### src/rtl/mux_scan_pkg.sv
// Shared types and defaults for the mux scan sampler: FSM encoding and
// sizing helpers used by the top level and the settle timer.
package mux_scan_pkg;

  typedef enum logic [1:0] {
    IDLE   = 2'd0,
    SETTLE = 2'd1,
    SAMPLE = 2'd2,
    DONE   = 2'd3
  } scan_state_e;

  localparam int DEF_NUM_CH        = 8;
  localparam int DEF_SETTLE_CYCLES = 2;

  // Settle counter width; never narrower than one bit so a zero-settle build still elaborates.
  function automatic int cnt_width(input int settle);
    return (settle < 2) ? 1 : $clog2(settle + 1);
  endfunction

endpackage

### src/rtl/mux_scan_sampler_settle_timer.sv
// Settle-time counter: counts while enabled and flags the last settle cycle,
// then wraps to zero so the next channel starts from a clean count.
module settle_timer
  import mux_scan_pkg::*;
#(
  parameter int SETTLE_CYCLES = DEF_SETTLE_CYCLES,
  parameter int CNT_W         = cnt_width(SETTLE_CYCLES)
) (
  input  logic clk,
  input  logic rst_n,
  input  logic clear,
  input  logic enable,
  output logic done
);

  localparam logic [CNT_W-1:0] LAST = CNT_W'(SETTLE_CYCLES - 1);

  logic [CNT_W-1:0] cnt;

  assign done = enable && (cnt == LAST);

  always_ff @(posedge clk or negedge rst_n) begin
    if (!rst_n)      cnt <= '0;
    else if (clear)  cnt <= '0;
    else if (enable) cnt <= done ? '0 : cnt + 1'b1;
  end

endmodule

### src/rtl/mux_scan_sampler.sv
// Scans an N:1 mux channel by channel, waits for the output to settle after
// each select change, samples it, and hands the packed frame downstream.
module mux_scan_sampler
  import mux_scan_pkg::*;
#(
  parameter int NUM_CH        = DEF_NUM_CH,
  parameter int SEL_W         = $clog2(NUM_CH),
  parameter int SETTLE_CYCLES = DEF_SETTLE_CYCLES,
  parameter int CNT_W         = cnt_width(SETTLE_CYCLES)
) (
  input  logic              clk,
  input  logic              rst_n,
  input  logic              start,
  input  logic              abort,
  output logic [SEL_W-1:0]  sel,
  input  logic              y_in,
  output logic [NUM_CH-1:0] frame,
  output logic              frame_valid,
  input  logic              frame_ready,
  output logic              busy
);

  localparam logic [SEL_W-1:0] LAST_SEL = SEL_W'(NUM_CH - 1);
  // With no settle time every channel is sampled on consecutive cycles.
  localparam scan_state_e FIRST = (SETTLE_CYCLES == 0) ? SAMPLE : SETTLE;

  scan_state_e       state;
  logic [NUM_CH-1:0] shadow;
  logic [SEL_W:0]    sel_inc;
  logic              tmr_done;

  assign sel_inc = {1'b0, sel} + 1'b1;

  generate
    if (SETTLE_CYCLES > 0) begin : g_tmr
      settle_timer #(
        .SETTLE_CYCLES (SETTLE_CYCLES),
        .CNT_W         (CNT_W)
      ) u_tmr (
        .clk    (clk),
        .rst_n  (rst_n),
        .clear  (abort || (state != SETTLE)),
        .enable (state == SETTLE),
        .done   (tmr_done)
      );
    end else begin : g_no_tmr
      assign tmr_done = 1'b1;
    end
  endgenerate

  always_ff @(posedge clk or negedge rst_n) begin
    if (!rst_n) begin
      state       <= IDLE;
      sel         <= '0;
      shadow      <= '0;
      frame       <= '0;
      frame_valid <= 1'b0;
      busy        <= 1'b0;
    end else if (abort) begin
      // frame keeps the last completed scan; only in-flight state is dropped
      state       <= IDLE;
      sel         <= '0;
      shadow      <= '0;
      frame_valid <= 1'b0;
      busy        <= 1'b0;
    end else begin
      case (state)
        IDLE: begin
          if (start) begin
            state <= FIRST;
            busy  <= 1'b1;
          end
        end
        SETTLE: begin
          if (tmr_done) state <= SAMPLE;
        end
        SAMPLE: begin
          shadow[sel] <= y_in;
          if (sel == LAST_SEL) begin
            // last bit goes straight from y_in so the frame is complete this edge
            frame       <= {y_in, shadow[NUM_CH-2:0]};
            frame_valid <= 1'b1;
            sel         <= '0;
            busy        <= 1'b0;
            state       <= DONE;
          end else begin
            sel   <= sel_inc[SEL_W-1:0];
            state <= FIRST;
          end
        end
        DONE: begin
          if (frame_ready) begin
            frame_valid <= 1'b0;
            if (start) begin
              state <= FIRST;
              busy  <= 1'b1;
            end else begin
              state <= IDLE;
            end
          end
        end
        default: state <= IDLE;
      endcase
    end
  end

  always @(posedge clk) begin
    if (rst_n && !abort && state == SAMPLE && sel != LAST_SEL)
      assert (sel_inc <= (SEL_W+1)'(NUM_CH - 1))
        else $error("sel increment overflow");
  end

endmodule

### config.mk
export PLATFORM = asap7
export DESIGN_NAME = mux_scan_sampler
export DESIGN_NICKNAME = d
export VERILOG_FILES = /design/src/rtl/mux_scan_pkg.sv /design/src/rtl/mux_scan_sampler_settle_timer.sv /design/src/rtl/mux_scan_sampler.sv
export SDC_FILE = /design/constraint.sdc
export NUM_CORES = 1
export LEC_CHECK = 0
export ABC_AREA = 1
export ABC_CLOCK_PERIOD_IN_PS = 210
export BUFFER_PORTS_ARGS = -buffer_cell BUFx2_ASAP7_75t_R
export CAP_MARGIN = 15
export CORE_MARGIN = 1.5
export CORE_UTILIZATION = 35
export CORNER = BC
export DETAILED_ROUTE_END_ITERATION = 12
export GPL_ROUTABILITY_DRIVEN = 0
export HOLD_SLACK_MARGIN = 6.0
export PLACE_DENSITY = 0.66
export SLEW_MARGIN = 20
export SYNTH_ARGS = -nofsm -noshare
export SYNTH_HDL_FRONTEND = slang
export SYNTH_SLANG_ARGS = --single-unit
### constraint.sdc
# times in ps, capacitances in fF
create_clock -name clk -period 210 [get_ports clk]
set_clock_uncertainty 15 [all_clocks]
set_input_delay 42 -clock clk [delete_from_list [all_inputs] [get_ports clk]]
set_output_delay 42 -clock clk [all_outputs]
set_load 0.5 [all_outputs]
==> flow_metrics.py, run 1 <==
metrics = {
    "cells_and_area": {
        "mostFrequentLayoutCells": "NOR2x1_ASAP7_75t_R, DFFASRHQNx1_ASAP7_75t_R, TIEHIx1_ASAP7_75t_R",
        "final_cell_area_sq_um": 23.69,
        "drive_gt1_share_pct": 22.87,
        "finish.net_count": 196,
        "synthesis_to_layout_area_growth_pct": 19.93,
        "layout_commonest_cell": "NOR2x1_ASAP7_75t_R",
        "final-seq-area_sq_um": 9.098,
        "fillers": 317,
        "antennaDiodeCount": 0,
        "multi_input_area_sq_um": 8.806,
    },
    "floorplan": {
        "fp-row-count": 27,
        "initial_utilization_pct": 36.37,
        "die-area_sq_um": 110.5,
        "placeableCoreArea_sq_um": 54.33,
        "chipHeight_um": 10.51,
        "die-width_um": 10.51,
        "design.portCount": 19,
    },
    "worst_setup_path": {
        "worst_setup_path_end_kind": "output pin",
        "timing.critical_path.max_delay_family": "flip-flops",
        "kind_of_start_point_of_the_critical_path": "flop",
        "crit_type": "flop to output pin",
        "critical_path.max_stage_delay_ps": 55,
        "slowest_cell_on_the_critical_path": "DFFASRHQNx1_ASAP7_75t_R",
        "required_ps": 153,
        "timing.critical_path.cells": "BUFx3 -> INVx1 -> BUFx2",
        "worst_path_bufs_invs": 3,
        "cp_max_fo": 7,
        "worst-endpoint-arrival_ps": 141,
    },
    "worst_hold_path": {
        "worst_hold_path_type": "primary input to asynchronous set/reset pin",
    },
    "route": {
        "drt_pre_antenna_iters": 2,
        "detail-route-antenna-nets": 0,
        "m3_length_um": 150,
        "dr_wl_m4_um": 17,
        "m2_length_um": 136,
        "wl_per_cell_um": 1.298,
        "finalWirelength_um": 314,
        "drt_first_iter_violations": 26,
        "route.vias.total": 1191,
        "detail_route.vias_per_cell": 4.921,
        "drc": 0,
    },
    "synthesis": {
        "synth.avg_cell_area_sq_um": 0.1372,
        "yosys_warnings": 1,
        "post_synth_inst_count": 144,
        "synth.cell_area_sq_um": 19.76,
        "synth_seq_cells": 24,
        "yosys.cell_types.count": 26,
        "seq_area_frac_synth_pct": 46.05,
    },
    "pwr": {
        "vdd_drop_max_uv": 3761,
        "p_leak_nw": 10.68,
        "pwr_density_cell_nw_per_um2": 16290,
        "combinationalPowerShare_pct": 41.9,
        "switchingPower_w": 0.0001683,
        "seqPwrFrac_pct": 40.0,
        "internal_power_w": 0.0002177,
        "p_sw_share_pct": 43.61,
        "clock_power_share_pct": 18.0,
    },
    "cts": {
        "cts-root-buf": "BUFx2_ASAP7_75t_R",
        "h-tree-depth": 1,
        "cts_hold_buf": 1,
        "number_of_clock_buffers_inserted_by_tritoncts": 3,
        "cts.sink_count": 24,
        "clk_latency_ps": 36,
        "postCtsResizedCells": 0,
        "clkTransAtPathRegs_ps": 29,
        "cts_setup_buffers": 0,
        "cts.path.max_buffers": 2,
        "tritoncts": "done",
    },
    "global_route": {
        "grt_pass1_wl_um": 518,
        "grt_start_max_net_pins": 25,
        "grtUsageTotal_pct": 3.678,
        "grt_overflow_total": 0,
        "vias_in_the_first_global_route": 1147,
    },
    "timing": {
        "worst_rel_slew_slack_pct": 74.62,
        "hold_violations": 0,
        "tns_ps": 0,
        "rsz0062_at_grt": "false",
        "fin_crit_ps": 198.2,
        "worstMarginPinSlew_ps": 81.23,
        "max_freq_mhz": 5044,
        "report.final.setup_viol": 0,
        "min_period_over_period_pct": 94.40,
        "timing.final.max_slew_violations": 0,
    },
    "placement": {
        "hpwlAfterDp_um": 249.2,
        "dpl_cell_area_sq_um": 23.40,
        "portBuffers": 18,
    },
    "outcome": {
        "outcome": "finished clean",
    },
    "flow_run": {
        "timing.max_cap.violations": 0,
    },
}
[power by group through the flow]
stage | registers (W) | clock network [W] | logic, W
global placement | 0.000159 | 0 | 0.000163
global route | 0.000156 | 0.0000755 | 0.000171
CTS | 0.000155 | 0.0000711 | 0.000163
finish | 0.000155 | 0.0000696 | 0.000162
floorplan | 0.000153 | 0 | 0.000148
detailed placement | 0.000159 | 0 | 0.000163
[Yosys cell counts]
cell type,n,area (sq um)
NAND3x1_ASAP7_75t_R,1,0.1604
AO21x1_ASAP7_75t_R,9,0.7873
AOI21x1_ASAP7_75t_R,3,0.3499
TIEHIx1_ASAP7_75t_R,1,0.04374
NOR3x2_ASAP7_75t_R,1,0.2916
OAI21x1_ASAP7_75t_R,3,0.3499
NOR2x1_ASAP7_75t_R,27,2.362
AND3x1_ASAP7_75t_R,5,0.4374
NAND2x1_ASAP7_75t_R,19,1.662
INVx3_ASAP7_75t_R,2,0.1458
OR2x2_ASAP7_75t_R,1,0.08748
AO21x2_ASAP7_75t_R,1,0.1021
NOR2x2_ASAP7_75t_R,1,0.1458
AO32x1_ASAP7_75t_R,1,0.1166
INVx2_ASAP7_75t_R,1,0.05832
AND2x2_ASAP7_75t_R,4,0.3499
OA21x2_ASAP7_75t_R,4,0.4082
BUFx6f_ASAP7_75t_R,3,0.4374
OAI22x1_ASAP7_75t_R,3,0.4374
DFFASRHQNx1_ASAP7_75t_R,24,9.098
NOR3x1_ASAP7_75t_R,2,0.3208
BUFx3_ASAP7_75t_R,1,0.08748
AOI22x1_ASAP7_75t_R,1,0.1458
BUFx2_ASAP7_75t_R,1,0.07290
INVx1_ASAP7_75t_R,23,1.006
NAND2x2_ASAP7_75t_R,2,0.2916
[registers in the layout, indices dropped and copies added (netlist names)]
| register | flops |
|---|---|
| frame_valid | 1 |
| busy | 1 |
| g_tmr.u_tmr.cnt | 2 |
| state | 2 |
| frame | 8 |
| shadow | 7 |
| sel | 3 |
[per-stage QoR]
stage	hold slack (ps)	util, %	power, W	cells	setup WS, ps
3_3_place_gp	23.91	43.08	0.0003211	238	23.16
4_1_cts	10.29	43.61	0.0003893	242	10.83
3_5_place_dp	24.18	43.08	0.0003211	238	20.69
6_report	7.268	43.61	0.0003860	242	11.75
2_1_floorplan	10.10	-	0.0003004	167	31.42
5_1_grt	8.774	43.61	0.0004023	242	4.897
[worst register-to-register path, stage delays in order (launching register included)]
cell and delay [ps]:
DFFASRHQNx1_ASAP7_75t_R 53, BUFx3_ASAP7_75t_R 24, INVx1_ASAP7_75t_R 10, NOR2x1_ASAP7_75t_R 20
AND3x1_ASAP7_75t_R 21, NAND2x1_ASAP7_75t_R 8, OA21x2_ASAP7_75t_R 17
[logic make-up (layout without fill, tap and decap cells)]
logic type | Yosys count | after routing | synth area share [%]
AND/OR/NAND/NOR | 63 | 63 | 30.92
buffers and inverters | 31 | 52 | 9.151
AO/OA/AOI/OAI | 25 | 25 | 13.65
flip-flops | 24 | 24 | 46.05
other | 1 | 24 | 0.2214
[layer usage]
layer  vias to the layer above  global-route usage [%]  share of wire (%)
M5                           0                   1.208                2.9
M2                         639                   8.112                 43
M3                          37                   7.284                 48
M7                           -                       0                  0
M6                           0                       0                  0
M4                          12                   1.278                5.4
M1                         503                       -                  -
[final timing paths]
| check | from | to | slack (ps) | cells past startpoint |
|---|---|---|---|---|
| setup / recovery | sel[2]$_DFFE_PN0P_ | sel[2] | 12 | 3 |
| hold / removal | rst_n | frame[1]$_DFFE_PN0P_ | 7 | 2 |
| setup reg to reg | state[0]$_DFFE_PN0P_ | shadow[1]$_DFFE_PN0P_ | 30 | 6 |
| hold reg to reg | shadow[5]$_DFFE_PN0P_ | shadow[5]$_DFFE_PN0P_ | 24 | 1 |
| max in group asynchronous | rst_n | state[1]$_DFFE_PN0P_ | 151 | 2 |
| min in group clk | frame_ready | state[1]$_DFFE_PN0P_ | 10 | 4 |
[layout make-up]
type,count,area share (%)
clock buffer,3,0.9231
inverter,26,5.108
multi-input combinational,88,37.17
sequential,24,38.40
tap,54,6.646
tie,24,4.431
timing repair buffer,23,7.323
Note: power is estimated with default switching activity, not from simulation.
==> inputs of run 2 (changes only) <==
Settings changed: PLACE_DENSITY 0.66 to default, PLACE_DENSITY_LB_ADDON from default to 0.15, SETUP_SLACK_MARGIN from default to 15.0.
==> run 2 against run 1 <==
Effect of this change: clock-buffer cell count is 1 higher; wire length is 1.6% higher; final cell count is 2.5% higher; sequential power is 3% lower; flip-flop and latch count stayed put; highest routed layer unchanged; power is 7.9% higher; non-clock buffer count is 5 higher; worst setup slack better by 17 ps; global-route usage hardly changed; fmax is 9.3% higher; largest cell class unchanged; register-to-register slack hardly changed; hold slack better by 0.28 ps.
==> flow_metrics.py, run 2 (synthesized netlist as in run 1, its figures left out) <==
metrics = {
    "route": {
        "detail_route.vias_per_cell": 4.948,
        "finalWirelength_um": 319,
        "drc": 0,
        "wl_per_cell_um": 1.286,
        "route.vias.total": 1227,
        "detail-route-antenna-nets": 0,
        "drt_pre_antenna_iters": 3,
        "drt_first_iter_violations": 8,
    },
    "cells_and_area": {
        "biggestRegsByFlops": "frame (8), shadow (7), sel (3)",
        "final_cell_area_sq_um": 24.30,
        "mostFrequentLayoutCells": "NOR2x1_ASAP7_75t_R, DFFASRHQNx1_ASAP7_75t_R, TIEHIx1_ASAP7_75t_R",
        "antennaDiodeCount": 0,
        "synthesis_to_layout_area_growth_pct": 23.03,
        "layout_commonest_cell": "NOR2x1_ASAP7_75t_R",
        "top_register": "frame",
        "finish.net_count": 201,
        "largest_register_ffs": 8,
        "drive_gt1_share_pct": 25.26,
    },
    "placement": {
        "hpwlAfterDp_um": 253.8,
        "dpl_cell_area_sq_um": 23.40,
        "portBuffers": 18,
    },
    "worst_setup_path": {
        "r2r_setup_slack_ps": 32,
        "crit_type": "flop to output pin",
        "kind_of_start_point_of_the_critical_path": "flop",
        "critical_path.reg2reg.endpoint": "frame[4]$_DFFE_PN0P_",
        "r2r-start": "state[1]$_DFFE_PN0P_",
        "required_ps": 153,
        "cp_max_fo": 2,
        "worst_setup_path_end_kind": "output pin",
        "worst-endpoint-arrival_ps": 124,
        "timing.reg2reg.worst_path_depth": 5,
    },
    "cts": {
        "clk_latency_ps": 36,
        "cts.path.max_buffers": 2,
        "clkTransAtPathRegs_ps": 30,
        "cts.sink_count": 24,
        "tritoncts": "done",
        "h-tree-depth": 1,
        "postCtsResizedCells": 0,
        "number_of_clock_buffers_inserted_by_tritoncts": 3,
        "cts-root-buf": "BUFx2_ASAP7_75t_R",
    },
    "timing": {
        "timing.final.max_slew_violations": 0,
        "min_period_over_period_pct": 86.33,
        "max_freq_mhz": 5516,
        "worstMarginPinSlew_ps": 80.45,
        "rsz0062_at_grt": "false",
        "hold_violations": 0,
        "worst_rel_slew_slack_pct": 74.86,
        "report.final.setup_viol": 0,
        "fin_crit_ps": 181.3,
        "tns_ps": 0,
    },
    "global_route": {
        "grt_pass1_wl_um": 535,
        "grtUsageTotal_pct": 3.704,
        "vias_in_the_first_global_route": 1211,
        "grt_start_max_net_pins": 25,
        "grt_overflow_total": 0,
    },
    "pwr": {
        "vdd_drop_max_uv": 4072,
        "pwr_density_cell_nw_per_um2": 17140,
        "p_leak_nw": 11.58,
    },
    "floorplan": {
        "initial_utilization_pct": 36.37,
        "chipHeight_um": 10.51,
        "placeableCoreArea_sq_um": 54.33,
        "fp-row-count": 27,
        "die-width_um": 10.51,
        "die-area_sq_um": 110.5,
        "design.portCount": 19,
    },
    "worst_hold_path": {
        "worst_hold_path_type": "primary input to asynchronous set/reset pin",
    },
    "outcome": {
        "outcome": "finished clean",
    },
    "flow_run": {
        "timing.max_cap.violations": 0,
    },
}
run 2: changes by cell type in the layout (fill, tap and decap cells not counted):
cell               previous run  this run
BUFx3_ASAP7_75t_R             4         9
BUFx8_ASAP7_75t_R             0         1
run 2: metal layers:
metal  wire length [um]  GRT usage (%)
M3                  147          6.977
M7                    0              0
M5                   13          1.435
M2                  134          8.114
M6                    0              0
M4                   24          1.606
run 2: how the worst max path moves through the flow:
stage                           end  cells after the start                  from
2_1_floorplan  frame[4]$_DFFE_PN0P_                      7  state[1]$_DFFE_PN0P_
3_3_place_gp   state[0]$_DFFE_PN0P_                      8                 abort
3_5_place_dp   state[0]$_DFFE_PN0P_                      8                 abort
4_1_cts                      sel[2]                      3    sel[2]$_DFFE_PN0P_
5_1_grt                      sel[2]                      3    sel[2]$_DFFE_PN0P_
6_report                     sel[2]                      3    sel[2]$_DFFE_PN0P_
run 2: area by class of cell:
type                       count  area [sq um]
inverter                      26         1.210
tap                           54         1.575
clock buffer                   4        0.3937
fill                         288         30.02
tie                           24         1.050
sequential                    24         9.098
multi-input combinational     88         8.806
timing repair buffer          28         2.172
run 2: power by group:
part	switching [W]	internal (W)	leakage [nW]
registers	0.0000155	0.000135	2.44
clock network	0.0000519	0.0000410	0.283
logic	0.000105	0.0000685	8.85
total	0.000172	0.000244	11.6
run 2: worst max-delay path, cell delays in order (launching register included):
cell                     delay [ps]
DFFASRHQNx1_ASAP7_75t_R          48
BUFx3_ASAP7_75t_R                17
INVx1_ASAP7_75t_R                 8
BUFx2_ASAP7_75t_R                14
run 2: repair_timing:
action | in CTS | in global routing
endpoints found under the hold margin | 24 | 0
endpoints found under the setup margin | 3 | 1
hold buffers | 1 | 0
setup buffers | 4 | 1
run 2: stage by stage:
step                      instances  setup slack [ps]  total power, W  util (%)  hold WS [ps]
final                           248             28.70       0.0004166     44.74         7.552
after global placement          238             24.89       0.0003216     43.08         24.48
after global routing            248             22.34       0.0004339     44.74         7.772
after detailed placement        238             21.87       0.0003218     43.08         24.51
after CTS                       247             17.58       0.0004214     44.58         8.362
after floorplan                 167             31.42       0.0003004         -         10.10
==> inputs of run 3 (changes only) <==
--- a/constraint.sdc
+++ b/constraint.sdc
@@ -4,3 +4,3 @@
 set_input_delay 42 -clock clk [delete_from_list [all_inputs] [get_ports clk]]
 set_output_delay 42 -clock clk [all_outputs]
-set_load 0.5 [all_outputs]
+set_load 10 [all_outputs]
==> run 3 against run 2 <==
Effect of this change: sequential power about the same; critical endpoint unchanged; design area hardly changed; critical path type unchanged; combinational power up 10%; clock-buffer cell count did not move; via count grew 0.16%.
==> flow_metrics.py, run 3 (synthesized netlist as in run 1, its figures left out) <==
metrics = {
    "global_route": {
        "grt_pass1_wl_um": 531,
        "grtUsageTotal_pct": 3.678,
        "grt_overflow_total": 0,
        "m4_usage_pct": 1.606,
        "m3_usage_pct": 6.922,
        "grtUsagem2_pct": 8.049,
        "grt_start_max_net_pins": 25,
        "vias_in_the_first_global_route": 1201,
        "gr-max-usage-layer": "M2",
    },
    "worst_setup_path": {
        "worst_setup_path_end_kind": "output pin",
        "worst-endpoint-arrival_ps": 137,
        "required_ps": 153,
        "crit_type": "flop to output pin",
        "cp_max_fo": 3,
        "r2r_setup_slack_ps": 32,
        "kind_of_start_point_of_the_critical_path": "flop",
    },
    "timing": {
        "fin_crit_ps": 194.3,
        "rsz0062_at_grt": "true",
        "min_period_over_period_pct": 92.52,
        "worst_rel_slew_slack_pct": 74.63,
        "worstMarginPinSlew_ps": 81.20,
        "hold_violations": 0,
        "final.hold.worst_slack_ps": 7.300,
        "timing.final.max_slew_violations": 0,
        "max_freq_mhz": 5147,
        "tns_ps": 0,
        "report.final.setup_viol": 0,
    },
    "pwr": {
        "p_leak_nw": 11.56,
        "vdd_drop_max_uv": 4080,
        "pwr_density_cell_nw_per_um2": 17890,
    },
    "cells_and_area": {
        "top_register": "frame",
        "largest_register_ffs": 8,
        "drive_gt1_share_pct": 25.39,
        "layout_commonest_cell": "NOR2x1_ASAP7_75t_R",
        "synthesis_to_layout_area_growth_pct": 23.10,
        "mostFrequentLayoutCells": "NOR2x1_ASAP7_75t_R, DFFASRHQNx1_ASAP7_75t_R, TIEHIx1_ASAP7_75t_R",
        "biggestRegsByFlops": "frame (8), shadow (7), sel (3)",
        "finish.net_count": 200,
        "antennaDiodeCount": 0,
        "final_core_utilization_pct": 44.77,
    },
    "floorplan": {
        "die-area_sq_um": 110.5,
        "design.portCount": 19,
        "die-width_um": 10.51,
        "placeableCoreArea_sq_um": 54.33,
        "chipHeight_um": 10.51,
        "initial_utilization_pct": 36.37,
        "fp-row-count": 27,
    },
    "placement": {
        "portBuffers": 18,
        "hpwlAfterDp_um": 253.8,
    },
    "route": {
        "wl_per_cell_um": 1.287,
        "finalWirelength_um": 318,
        "detail-route-antenna-nets": 0,
        "drc": 0,
        "detail_route.vias_per_cell": 4.976,
        "drt_pre_antenna_iters": 2,
        "route.vias.total": 1229,
        "drt_first_iter_violations": 12,
    },
    "cts": {
        "number_of_clock_buffers_inserted_by_tritoncts": 3,
        "clkTransAtPathRegs_ps": 30,
        "clk_latency_ps": 36,
        "cts.path.max_buffers": 2,
        "h-tree-depth": 1,
        "cts.sink_count": 24,
        "tritoncts": "done",
        "cts-root-buf": "BUFx2_ASAP7_75t_R",
    },
    "worst_hold_path": {
        "worst_hold_path_type": "primary input to asynchronous set/reset pin",
    },
    "flow_run": {
        "timing.max_cap.violations": 0,
    },
    "outcome": {
        "outcome": "finished clean",
    },
}
-- run 3: changes by cell type in the layout (fill, tap and decap cells not counted) --
| cell | change |
|---|---|
| INVx1_ASAP7_75t_R | -1 |
| BUFx2_ASAP7_75t_R | -1 |
| INVx3_ASAP7_75t_R | +1 |
| BUFx6f_ASAP7_75t_R | +1 |
| BUFx3_ASAP7_75t_R | -1 |
-- run 3: area by class of cell --
| cell class | count | area [sq um] |
|---|---|---|
| Inverter | 26 | 1.239 |
| Fill cell | 290 | 30.01 |
| Sequential cell | 24 | 9.098 |
| Tap cell | 54 | 1.575 |
| Clock buffer | 4 | 0.3937 |
| Tie cell | 24 | 1.050 |
| Timing Repair Buffer | 27 | 2.158 |
| Multi-Input combinational cell | 88 | 8.806 |
-- run 3: where the power goes --
| part | internal, W | switching [W] | leakage [nW] |
|---|---|---|---|
| combinational | 0.0000666 | 0.000126 | 8.84 |
| sequential | 0.000135 | 0.0000155 | 2.44 |
| clock | 0.0000410 | 0.0000517 | 0.283 |
-- run 3: path summary, 6_finish.rpt --
path / start / end / cells past startpoint
setup / recovery: sel[2]$_DFFE_PN0P_ / sel[2] / 3
hold / removal: rst_n / sel[1]$_DFFE_PN0P_ / 2
setup reg to reg: state[1]$_DFFE_PN0P_ / frame[4]$_DFFE_PN0P_ / 5
hold reg to reg: shadow[6]$_DFFE_PN0P_ / shadow[6]$_DFFE_PN0P_ / 1
max in group asynchronous: rst_n / frame[6]$_DFFE_PN0P_ / 2
min in group clk: frame_ready / state[1]$_DFFE_PN0P_ / 4
-- run 3: timing repair --
| item | in CTS | in global routing |
|---|---|---|
| hold endpoints to repair | 24 | 0 |
| setup buffers | 2 | 2 |
| cloned | 0 | 0 |
| resized for setup | 1 | 4 |
| pin swaps | 0 | 0 |
| hold buffers | 1 | 0 |
| endpoints found under the setup margin | 3 | 1 |
-- run 3: critical path, cell delays in order, from the launching register on --
cell and delay (ps):
DFFASRHQNx1_ASAP7_75t_R 55, BUFx3_ASAP7_75t_R 22, INVx3_ASAP7_75t_R 7, BUFx6f_ASAP7_75t_R 15
-- run 3: metal layers --
metal,up-vias,wire length (um)
M1,512,-
M2,663,132
M3,40,148
M4,14,23
M5,0,12
M6,0,0
M7,-,0
-- run 3: per-stage QoR --
step	cell area (sq um)	instances	worst slack [ps]	total power, W
after floorplan	20.76	167	15.02	0.0003218
after global placement	23.40	238	24.89	0.0003431
after detailed placement	23.40	238	21.87	0.0003433
after CTS	24.06	245	0.9914	0.0004401
after global routing	24.32	247	10.92	0.0004525
final	24.32	247	15.71	0.0004350
